--- config.mk ---
export PLATFORM = ihp-sg13g2
export DESIGN_NAME = mem_access_unit
export DESIGN_NICKNAME = d
export VERILOG_FILES = /design/src/rtl/mem_pkg.sv /design/src/rtl/mem_access_unit_ls_align.sv /design/src/rtl/mem_access_unit.sv
export SDC_FILE = /design/constraint.sdc
export NUM_CORES = 1
export LEC_CHECK = 0
export BUFFER_PORTS_ARGS = -buffer_cell sg13g2_buf_1
export CAP_MARGIN = 10
export CORE_UTILIZATION = 40
export CTS_CLUSTER_DIAMETER = 40
export DETAILED_ROUTE_END_ITERATION = 6
export PLACE_DENSITY_LB_ADDON = 0.12
export SYNTH_ARGS = -nofsm -noshare
export SYNTH_HDL_FRONTEND = slang
export SYNTH_SLANG_ARGS = --single-unit
--- constraint.sdc ---
create_clock -name clk -period 1.11 [get_ports clk]
set_clock_uncertainty 0.15 [all_clocks]
set_input_delay 0.1665 -clock clk [delete_from_list [all_inputs] [get_ports clk]]
set_output_delay 0.1665 -clock clk [all_outputs]
set_load 0.01 [all_outputs]
--- src/rtl/mem_pkg.sv ---
// Shared definitions for the load/store sequencer.
//   state_e  : sequencer FSM states
//   SZ_*     : access size codes (byte, half, word, dword)
//   EXC_*    : exception codes returned with every response
//   size_be  : byte-enable pattern of an access, right-aligned (lane 0)
package mem_pkg;

  typedef enum logic [1:0] {
    IDLE = 2'd0,
    REQ  = 2'd1,
    WAIT = 2'd2,
    RESP = 2'd3
  } state_e;

  localparam logic [1:0] SZ_B = 2'd0;
  localparam logic [1:0] SZ_H = 2'd1;
  localparam logic [1:0] SZ_W = 2'd2;
  localparam logic [1:0] SZ_D = 2'd3;

  localparam logic [1:0] EXC_NONE = 2'b00;
  localparam logic [1:0] EXC_ADEL = 2'b01;
  localparam logic [1:0] EXC_ADES = 2'b10;
  localparam logic [1:0] EXC_BUS  = 2'b11;

  function automatic logic [7:0] size_be(input logic [1:0] size);
    case (size)
      SZ_B:    return 8'h01;
      SZ_H:    return 8'h03;
      SZ_W:    return 8'h0F;
      default: return 8'hFF;
    endcase
  endfunction

endpackage

--- src/rtl/mem_access_unit_ls_align.sv ---
// ls_align: purely combinational lane logic for the load/store sequencer.
// Ports:
//   chk_lane_i/chk_size_i : byte lane and size of the incoming request
//   misaligned_o          : access is not naturally aligned (or dword on 32-bit)
//   st_data_i             : right-aligned store data of the incoming request
//   st_be_o/st_data_o     : byte enables and store data moved to their lanes
//   ld_lane_i/ld_size_i/ld_sext_i : registered lane, size, sign flag of the load
//   ld_raw_i              : raw bus read data
//   ld_data_o             : selected and extended load result
module ls_align
  import mem_pkg::*;
#(
  parameter int DATA_W = 32,
  localparam int NB = DATA_W / 8,
  localparam int LW = $clog2(NB)
) (
  input  logic [LW-1:0]     chk_lane_i,
  input  logic [1:0]        chk_size_i,
  output logic              misaligned_o,
  input  logic [DATA_W-1:0] st_data_i,
  output logic [NB-1:0]     st_be_o,
  output logic [DATA_W-1:0] st_data_o,
  input  logic [LW-1:0]     ld_lane_i,
  input  logic [1:0]        ld_size_i,
  input  logic              ld_sext_i,
  input  logic [DATA_W-1:0] ld_raw_i,
  output logic [DATA_W-1:0] ld_data_o
);

  logic [NB-1:0]     st_be_base;
  logic [NB-1:0]     ld_be_base;
  logic [DATA_W-1:0] st_bmask;
  logic [DATA_W-1:0] ld_bmask;
  logic [DATA_W-1:0] ld_shift;
  logic              ld_sign;

  always_comb begin
    st_be_base = NB'(size_be(chk_size_i));
    ld_be_base = NB'(size_be(ld_size_i));
    for (int i = 0; i < DATA_W; i++) begin
      st_bmask[i] = st_be_base[i/8];
      ld_bmask[i] = ld_be_base[i/8];
    end

    case (chk_size_i)
      SZ_B:    misaligned_o = 1'b0;
      SZ_H:    misaligned_o = chk_lane_i[0];
      SZ_W:    misaligned_o = |chk_lane_i[1:0];
      default: misaligned_o = (DATA_W == 32) ? 1'b1 : (|chk_lane_i);
    endcase

    // Store data may carry junk above the access size; mask before shifting.
    st_be_o   = st_be_base << chk_lane_i;
    st_data_o = (st_data_i & st_bmask) << {chk_lane_i, 3'b000};

    ld_shift = ld_raw_i >> {ld_lane_i, 3'b000};
    case (ld_size_i)
      SZ_B:    ld_sign = ld_shift[7];
      SZ_H:    ld_sign = ld_shift[15];
      SZ_W:    ld_sign = ld_shift[31];
      default: ld_sign = ld_shift[DATA_W-1];
    endcase
    // A full-width access has an all-ones mask, so extension is a no-op.
    ld_data_o = ld_shift & ld_bmask;
    if (ld_sext_i && ld_sign) begin
      ld_data_o = ld_data_o | ~ld_bmask;
    end
  end

endmodule

--- src/rtl/mem_access_unit.sv ---
// mem_access_unit: one-at-a-time load/store sequencer between the M stage
// and the data bus.
// Ports:
//   clk, reset                      : clock, synchronous active-high reset
//   req_valid/req_ready/req_*       : operation offered by the M stage
//   rsp_valid/rsp_ready/rsp_*       : extended load data plus exception code
//   bus_req/bus_gnt/bus_addr/bus_we/bus_be/bus_wdata : bus request phase
//   bus_rvalid/bus_rdata            : bus read data phase
//   busy                            : sequencer not idle; M stage stalls
// Handshakes: a transfer happens on a cycle where valid and ready are both
// high at the rising edge; a holder of valid keeps its payload stable until
// that edge. bus_req/bus_gnt and rsp_valid/rsp_ready follow the same rule.
module mem_access_unit
  import mem_pkg::*;
#(
  parameter int DATA_W  = 32,
  parameter int ADDR_W  = 32,
  parameter int TIMEOUT = 16
) (
  input  logic                clk,
  input  logic                reset,
  input  logic                req_valid,
  output logic                req_ready,
  input  logic [ADDR_W-1:0]   req_addr,
  input  logic                req_we,
  input  logic [1:0]          req_size,
  input  logic                req_sext,
  input  logic [DATA_W-1:0]   req_wdata,
  output logic                rsp_valid,
  input  logic                rsp_ready,
  output logic [DATA_W-1:0]   rsp_rdata,
  output logic [1:0]          rsp_exc,
  output logic                bus_req,
  input  logic                bus_gnt,
  output logic [ADDR_W-1:0]   bus_addr,
  output logic                bus_we,
  output logic [DATA_W/8-1:0] bus_be,
  output logic [DATA_W-1:0]   bus_wdata,
  input  logic                bus_rvalid,
  input  logic [DATA_W-1:0]   bus_rdata,
  output logic                busy
);

  localparam int NB = DATA_W / 8;
  localparam int LW = $clog2(NB);
  localparam int CW = $clog2(TIMEOUT) + 1;
  localparam logic [CW-1:0] CNT_LAST = CW'(TIMEOUT - 1);

  state_e            state_q, state_d;
  logic [ADDR_W-1:0] addr_q, addr_d;
  logic              we_q, we_d;
  logic [1:0]        size_q, size_d;
  logic              sext_q, sext_d;
  logic [NB-1:0]     be_q, be_d;
  logic [DATA_W-1:0] wdata_q, wdata_d;
  logic [CW-1:0]     cnt_q, cnt_d;
  logic [DATA_W-1:0] rdata_q, rdata_d;
  logic [1:0]        exc_q, exc_d;

  logic              al_misaligned;
  logic [NB-1:0]     al_be;
  logic [DATA_W-1:0] al_wdata;
  logic [DATA_W-1:0] al_ldata;
  logic              timed_out;
  logic              in_req;

  // Store lanes are computed from the incoming request and registered, so
  // the bus outputs never see a combinational path from req_*.
  ls_align #(.DATA_W(DATA_W)) u_align (
    .chk_lane_i   (req_addr[LW-1:0]),
    .chk_size_i   (req_size),
    .misaligned_o (al_misaligned),
    .st_data_i    (req_wdata),
    .st_be_o      (al_be),
    .st_data_o    (al_wdata),
    .ld_lane_i    (addr_q[LW-1:0]),
    .ld_size_i    (size_q),
    .ld_sext_i    (sext_q),
    .ld_raw_i     (bus_rdata),
    .ld_data_o    (al_ldata)
  );

  // A late grant can push the count past the last value; >= still ends WAIT.
  assign timed_out = (cnt_q >= CNT_LAST);

  always_comb begin
    state_d = state_q;
    addr_d  = addr_q;
    we_d    = we_q;
    size_d  = size_q;
    sext_d  = sext_q;
    be_d    = be_q;
    wdata_d = wdata_q;
    cnt_d   = cnt_q;
    rdata_d = rdata_q;
    exc_d   = exc_q;
    case (state_q)
      IDLE: begin
        if (req_valid) begin
          addr_d  = req_addr;
          we_d    = req_we;
          size_d  = req_size;
          sext_d  = req_sext;
          be_d    = al_be;
          wdata_d = al_wdata;
          rdata_d = '0;
          cnt_d   = '0;
          if (al_misaligned) begin
            exc_d   = req_we ? EXC_ADES : EXC_ADEL;
            state_d = RESP;
          end else begin
            exc_d   = EXC_NONE;
            state_d = REQ;
          end
        end
      end
      REQ: begin
        cnt_d = cnt_q + CW'(1);
        if (bus_gnt) begin
          state_d = we_q ? RESP : WAIT;
        end else if (timed_out) begin
          exc_d   = EXC_BUS;
          state_d = RESP;
        end
      end
      WAIT: begin
        cnt_d = cnt_q + CW'(1);
        if (bus_rvalid) begin
          rdata_d = al_ldata;
          state_d = RESP;
        end else if (timed_out) begin
          exc_d   = EXC_BUS;
          state_d = RESP;
        end
      end
      RESP: begin
        if (rsp_ready) begin
          state_d = IDLE;
        end
      end
      default: state_d = IDLE;
    endcase
  end

  always_ff @(posedge clk) begin
    if (reset) begin
      state_q <= IDLE;
      addr_q  <= '0;
      we_q    <= 1'b0;
      size_q  <= SZ_B;
      sext_q  <= 1'b0;
      be_q    <= '0;
      wdata_q <= '0;
      cnt_q   <= '0;
      rdata_q <= '0;
      exc_q   <= EXC_NONE;
    end else begin
      state_q <= state_d;
      addr_q  <= addr_d;
      we_q    <= we_d;
      size_q  <= size_d;
      sext_q  <= sext_d;
      be_q    <= be_d;
      wdata_q <= wdata_d;
      cnt_q   <= cnt_d;
      rdata_q <= rdata_d;
      exc_q   <= exc_d;
    end
  end

  assign in_req    = (state_q == REQ);
  assign req_ready = (state_q == IDLE) && !reset;
  assign busy      = (state_q != IDLE);
  assign rsp_valid = (state_q == RESP);
  assign rsp_rdata = rsp_valid ? rdata_q : '0;
  assign rsp_exc   = rsp_valid ? exc_q : EXC_NONE;
  assign bus_req   = in_req;
  assign bus_we    = in_req & we_q;
  assign bus_be    = in_req ? be_q : '0;
  assign bus_wdata = in_req ? wdata_q : '0;
  assign bus_addr  = in_req ? {addr_q[ADDR_W-1:LW], {LW{1'b0}}} : '0;

endmodule

==> results.md, run 1 <==
* CTS sink cnt at 113
* CTS H-tree depth at 5
* DRT iter0 DRCs at 374
* DRC Markers at 0
* Post-DRT Antenna Nets at 0
* Routed WL per cell at approximately 25 um
* Slew Viols, Final at 0
* GRT Resource Usage Total at 10.4%
* Post-Route WL at 34600 um
* Hold Path Cell Cnt at 4
* Ant diodes at 0
* Via count at around 7300
* Post-route insts no fill at 1389
* Setup TNS at -52.99 ns
* Worst stage delay on the critical path at 0.19 ns
* Critical path capture point type: output port
* CP required at between 0.7 and 0.8 ns
* Primary FF master, synth: dfrbpq_1
* Kind of critical path: register to output port
* Dpl cells at 1224
* Crit-path slowest cell: dfrbpq_2
* Net count reported at finish at 1482
* Failing checks: fanout limit, setup timing
* Largest net degree at the start of global routing at 17
* Slew HR at 90.4%
* Io pins at 213
* Max-fanout violation count at 1
* R2R Setup Slk at -0.32 ns
* Pwr dens at 720 nW/um^2
* Number of cells on the worst reg-to-reg path at 9
* Worst slew pin tran at between 0.2 and 0.25 ns
* RSZ-0062 raised after global routing: true
* Critical path fanouts, max at 8
* Final worst slack at -0.381 ns
* Routability cong. at approximately 0.56
* Hold_ws at between 0.01 and 0.015 ns
* Unique masters post-synth at 39
* CP Cell Sequence: buf_8 > nor2_2 > buf_8 > buf_16 > buf_16 > and2_1 > buf_2
* Synthesized area per cell at 15.3 sq um
* Num CTS Buffers at 49
* Maximum clock frequency at 671 MHz
* Count leader, synth: nand2_1
* Die width at 208 um
* Synth Register Bits at about 110
* Hold Path Origin: req_wdata[27]
* Initial antenna violation count at 0
* CP startpoint: state_q[1]$_SDFFE_PP0P_
* DP HPWL at 25800 um
* Worst R2R Start: state_q[1]$_SDFFE_PP0P_
* Core area at 29400 sq um
* I/O Buffers at 210
* Synth cell count leaders: nand2_1 (130), dfrbpq_1 (113), and2_1 (112)
* Initial Util at about 40%
* Max Buffers Root-to-Sink at 3
* TritonRoute pass-1 iters at 5
* Yosys Warn Count at 1
* Area of the mapped netlist at ~12000 sq um
* CP startpoint kind: register
* Tapcells at 0
* Hold WC Path Type: input pin to register
* Die Ht at 208 um
* Vias per cell at 5.26
* Worst vdd ir at approximately 20 mV
* Clock-pin transition on the worst setup and hold timing paths at 0.02 ns
* CP arrival at 1.17 ns
* Ranking of synthesized cells by area: dfrbpq_1 (46%), and2_1 (8.5%), nand2_1 (7.8%), a21oi_1 (5.1%), a22oi_1 (4.6%)
* Fraction of layout instances using a drive strength above 1 at a little over a fifth
* Status: finished with violations
* Grt ovf at 0
* Seq/Total Area, Yosys at 46.1%
* Number of global-route vias before repair at 7545
* CTS tree: done
* First-pass GRT wire length at a little over 50000 um
* Worst-Skew Late Latency at roughly 0.36 ns
* Rows at 45
* P_leak at 779 nW
* MaxCap Viol Count at 0
* Area growth, synth to finish at 65.2%
* Post-Syn Instances at 788
* Final setup viols at 212
* Die area at 43400 sq um
* Hold Fails Final Rpt at 0
* Synth area leader: dfrbpq_1
* Root Driver: buf_8
* Synth top area share at between 40% and 50%
* Final period utilization at 134%
* Crit path time final at about 1.5 ns
[final timing paths]
path,end
hold reg to reg,rdata_q[12]$_SDFFE_PP0P_
setup / recovery,bus_wdata[14]
setup reg to reg,rdata_q[28]$_SDFFE_PP0P_
hold / removal,wdata_q[27]$_SDFFE_PP0P_
[flip-flops by register name (all words and copies together), names as in the netlist]
| register | flops |
|---|---|
| we_q | 1 |
| state_q | 2 |
| cnt_q | 5 |
| addr_q | 32 |
| exc_q | 2 |
| rdata_q | 32 |
| sext_q | 1 |
| size_q | 2 |
| be_q | 4 |
| wdata_q | 32 |
[cell type report]
| type | instances | area, sq um |
|---|---|---|
| clock inverters | 15 | 81.6 |
| multi-input cells | 566 | 5600 |
| flip-flops and latches | 113 | 5540 |
| inverters | 32 | 187 |
| repair buffers | 499 | 6110 |
| tie cells | 115 | 835 |
| fillers | 1445 | 9530 |
| clock buffers | 49 | 1500 |
[worst max-delay path: cells and delay by family, from the launching register on]
kind | cells | cell delay (ns)
simple gates | 2 | 0.18
buf+inv | 5 | 0.43
flops | 1 | 0.19
[cells in the final DEF (no fill, tap or decap), drive strengths merged]
master,count
nor4,3
and2,113
nand3b,1
nor2b,13
mux4,1
or3,1
nand4,1
inv,47
a221oi,36
dfrbpq,113
or2,1
nand2b,5
and3,6
nand3,6
nor2,39
o21ai,51
tielo,2
a21oi,68
a22oi,51
nor3,10
mux2,25
xor2,1
nand2,131
and4,1
dlygate4sd3,81
buf,467
tiehi,113
a21o,2
[per-stage QoR]
| stage | area, sq um | worst slack [ns] | util [%] | power (mW) |
|---|---|---|---|---|
| 2_1_floorplan | 12900 | -0.0816 | - | 6.90 |
| 3_3_place_gp | 15600 | -0.174 | 53.1 | 7.59 |
| 3_5_place_dp | 15600 | -0.395 | 53.1 | 7.61 |
| 4_1_cts | 19400 | -0.377 | 65.9 | 14.1 |
| 5_1_grt | 19900 | -0.445 | 67.6 | 14.8 |
| 6_report | 19900 | -0.381 | 67.6 | 14.3 |
[metal layers]
layer   vias up  GRT usage (%)  routed length (um)
Metal5        -              0                   0
Metal4        0          0.266                1060
Metal3      150           16.4               14800
Metal2     3276           26.0               18800
Metal1     3887              -                   -
[cell families after synthesis]
| logic type | share of synthesized area (%) |
|---|---|
| AOI/OAI and AO/OA | 18.1 |
| xor gates and xnor gates | 0.121 |
| buffers and inverters | 8.26 |
| DFF | 46.1 |
| muxes | 4.09 |
| other | 0.121 |
| and+or+nand+nor | 23.2 |
[repair_timing]
action | in CTS | in global routing
cloned | 0 | 0
hold buffers | 80 | 1
hold endpoints to repair | 77 | 1
setup buffers | 16 | 12
gates resized for setup | 182 | 63
endpoints found under the setup margin | 204 | 215
pin swaps | 21 | 27
[report_power, final]
| group | internal, mW | switching, mW |
|---|---|---|
| combinational | 1.31 | 1.03 |
| clock | 4.30 | 1.73 |
| sequential | 5.83 | 0.0928 |
(Power assumes the default switching activity.)
==> run 2, diff against run 1 <==
--- a/config.mk
+++ b/config.mk
@@ -7,7 +7,7 @@
 export LEC_CHECK = 0
 export BUFFER_PORTS_ARGS = -buffer_cell sg13g2_buf_1
 export CAP_MARGIN = 10
-export CORE_UTILIZATION = 40
+export CORE_UTILIZATION = 48
 export CTS_CLUSTER_DIAMETER = 40
 export DETAILED_ROUTE_END_ITERATION = 6
 export PLACE_DENSITY_LB_ADDON = 0.12
==> run 2 against run 1 <==
The run still ends with fanout limit, setup timing unresolved. Sequential share of layout area up 0.82 points. Count of clock-buffer cells in the layout did not move. Utilization increased by 11 points. First-iteration DRC count rose by 38%. Non-clock buffer count is 14 lower. Via count rose by 3.3%. Flip-flop and latch count did not move. Sequential power is essentially flat. Critical path type unchanged. Largest power group unchanged. Highest routed layer is now Metal5.
==> results.md, run 2 (same netlist as run 1, synthesis figures left out) <==
* Status: finished with violations
* Failing checks: fanout limit, setup timing
* Maximum clock frequency at 654 MHz
* Critical path capture point type: output port
* GRT Resource Usage Total at 12.3%
* Filler cells at roughly 1000
* Fraction of layout instances using a drive strength above 1 at approximately a fifth
* TritonRoute pass-1 iters at 4
* Crit path time final at 1.53 ns
* CTS H-tree depth at 5
* DRT iter0 DRCs at slightly above 500
* Io pins at 213
* Routed WL per cell at 25.1 um
* Max-fanout violation count at 1
* Initial antenna violation count at 0
* Die Ht at 193 um
* Rows at just over 40
* Clock network fraction of design power at 42.6%
* R2R Setup Slk at -0.23 ns
* CP startpoint: state_q[1]$_SDFFE_PP0P_
* Largest net degree at the start of global routing at 17
* Die width at about 190 um
* I/O Buffers at 210
* Final period utilization at 138%
* Hold WC Path Type: input pin to register
* Root Driver: buf_8
* MaxCap Viol Count at 0
* Initial Util at 49.1%
* Via count at 7553
* Internal at 11.3 mW
* Max Buffers Root-to-Sink at 3
* Post-Route WL at 34500 um
* Area growth, synth to finish at 60.4%
* Ant diodes at 0
* Biggest regs: addr_q x32, rdata_q x32, wdata_q x32
* Comb power frac at 15.3%
* Pwr dens at 729 nW/um^2
* Worst R2R Start: state_q[0]$_SDFFE_PP0P_
* Slew HR at 89.3%
* CTS tree: done
* CP required at 0.79 ns
* Hold_ws at between 0.03 and 0.04 ns
* Worst slew pin tran at 0.268 ns
* Grt ovf at 0
* Die area at between 30000 and 40000 sq um
* Final setup viols at between 200 and 250
* Vias per cell at 5.49
* Post-route insts no fill at around 1400
* Part of the power in registers at 42.1%
* Final worst slack at -0.419 ns
* DP HPWL at 25100 um
* RSZ-0062 raised after global routing: true
* Switching pwr at 2.78 mW
* DRC Markers at 0
* Tapcells at 0
* Setup TNS at -50.27 ns
* Hold Fails Final Rpt at 0
* Most frequent cells in the layout: buf_1 (205), buf_2 (137), nand2_1 (125), tiehi (113), dfrbpq_1 (110)
* Final Total Pwr at 14.1 mW
* P_leak at approximately 510 nW
* Routability cong. at 0.569
* CP startpoint kind: register
* Switch share at 19.8%
* Post-DRT Antenna Nets at 0
* Critical path fanouts, max at 8
* Slew Viols, Final at 0
* Worst vdd ir at roughly 16 mV
* Number of global-route vias before repair at 7705
* CTS sink cnt at roughly 110
* Core area at roughly 24000 sq um
* Clock-pin transition on the worst setup and hold timing paths at 0.02 ns
* Net count reported at finish at 1468
* Dpl cells at 1220
* Most common cell after layout, fill and taps aside: buf_1
* First-pass GRT wire length at 52700 um
* Hold Path Origin: bus_rdata[12]
* Num CTS Buffers at 49
* Kind of critical path: register to output port
* CP arrival at 1.21 ns
* Worst-Skew Late Latency at ~0.37 ns
==> run 2: layout make-up <==
cell class                 count  area [sq um]  share of cell area (%)
timing repair buffer         485          5600                    29.0
multi-input combinational    566          5540                    28.7
sequential                   113          5540                    28.7
clock buffer                  49          1500                    7.80
tie                          115           835                    4.33
inverter                      32           183                   0.950
clock inverter                15          81.6                   0.423
==> run 2: power groups by stage <==
stage          Combinational [mW]  Clock (mW)  Sequential (mW)
6_report                     2.15        5.99             5.92
5_1_grt                      2.32        6.29             5.93
3_3_place_gp                 1.63           0             5.96
4_1_cts                      2.06        6.04             5.92
3_5_place_dp                 1.65           0             5.96
2_1_floorplan               0.986           0             5.92
==> run 2: what timing repair did <==
action	CTS	global route
hold buffers	80	0
endpoints found under the setup margin	213	217
setup buffers	9	3
resized for setup	161	27
hold endpoints to repair	76	0
pin swaps	29	6
==> run 2: worst max-delay path, cell delays in order, from the launching register on <==
cell,delay (ns)
dfrbpq_2,0.18
buf_2,0.09
inv_2,0.05
nor2_2,0.08
buf_8,0.11
buf_16,0.08
buf_16,0.06
and2_1,0.09
buf_2,0.09
==> run 2: worst paths after layout <==
path,to,cells past startpoint
worst max-delay path,rsp_rdata[6],8
worst min-delay path,rdata_q[12]$_SDFFE_PP0P_,4
worst max register to register,wdata_q[6]$_SDFFE_PP0P_,8
worst min register to register,rdata_q[10]$_SDFFE_PP0P_,2
==> run 2: metrics by stage <==
step                      worst slack, ns  instance area (sq um)  utilization (%)
after floorplan                   -0.0816                  12900                -
after global placement             -0.215                  15500             63.5
after detailed placement           -0.289                  15600             63.6
after CTS                          -0.408                  19100             78.2
after global routing               -0.500                  19300             78.8
final                              -0.419                  19300             78.8
==> run 2: per-layer routing <==
metal	routed length (um)	up-vias	track usage, %
Metal1	-	3844	-
Metal2	18300	3439	31.5
Metal3	14400	266	18.5
Metal4	1700	4	0.523
Metal5	26	-	0
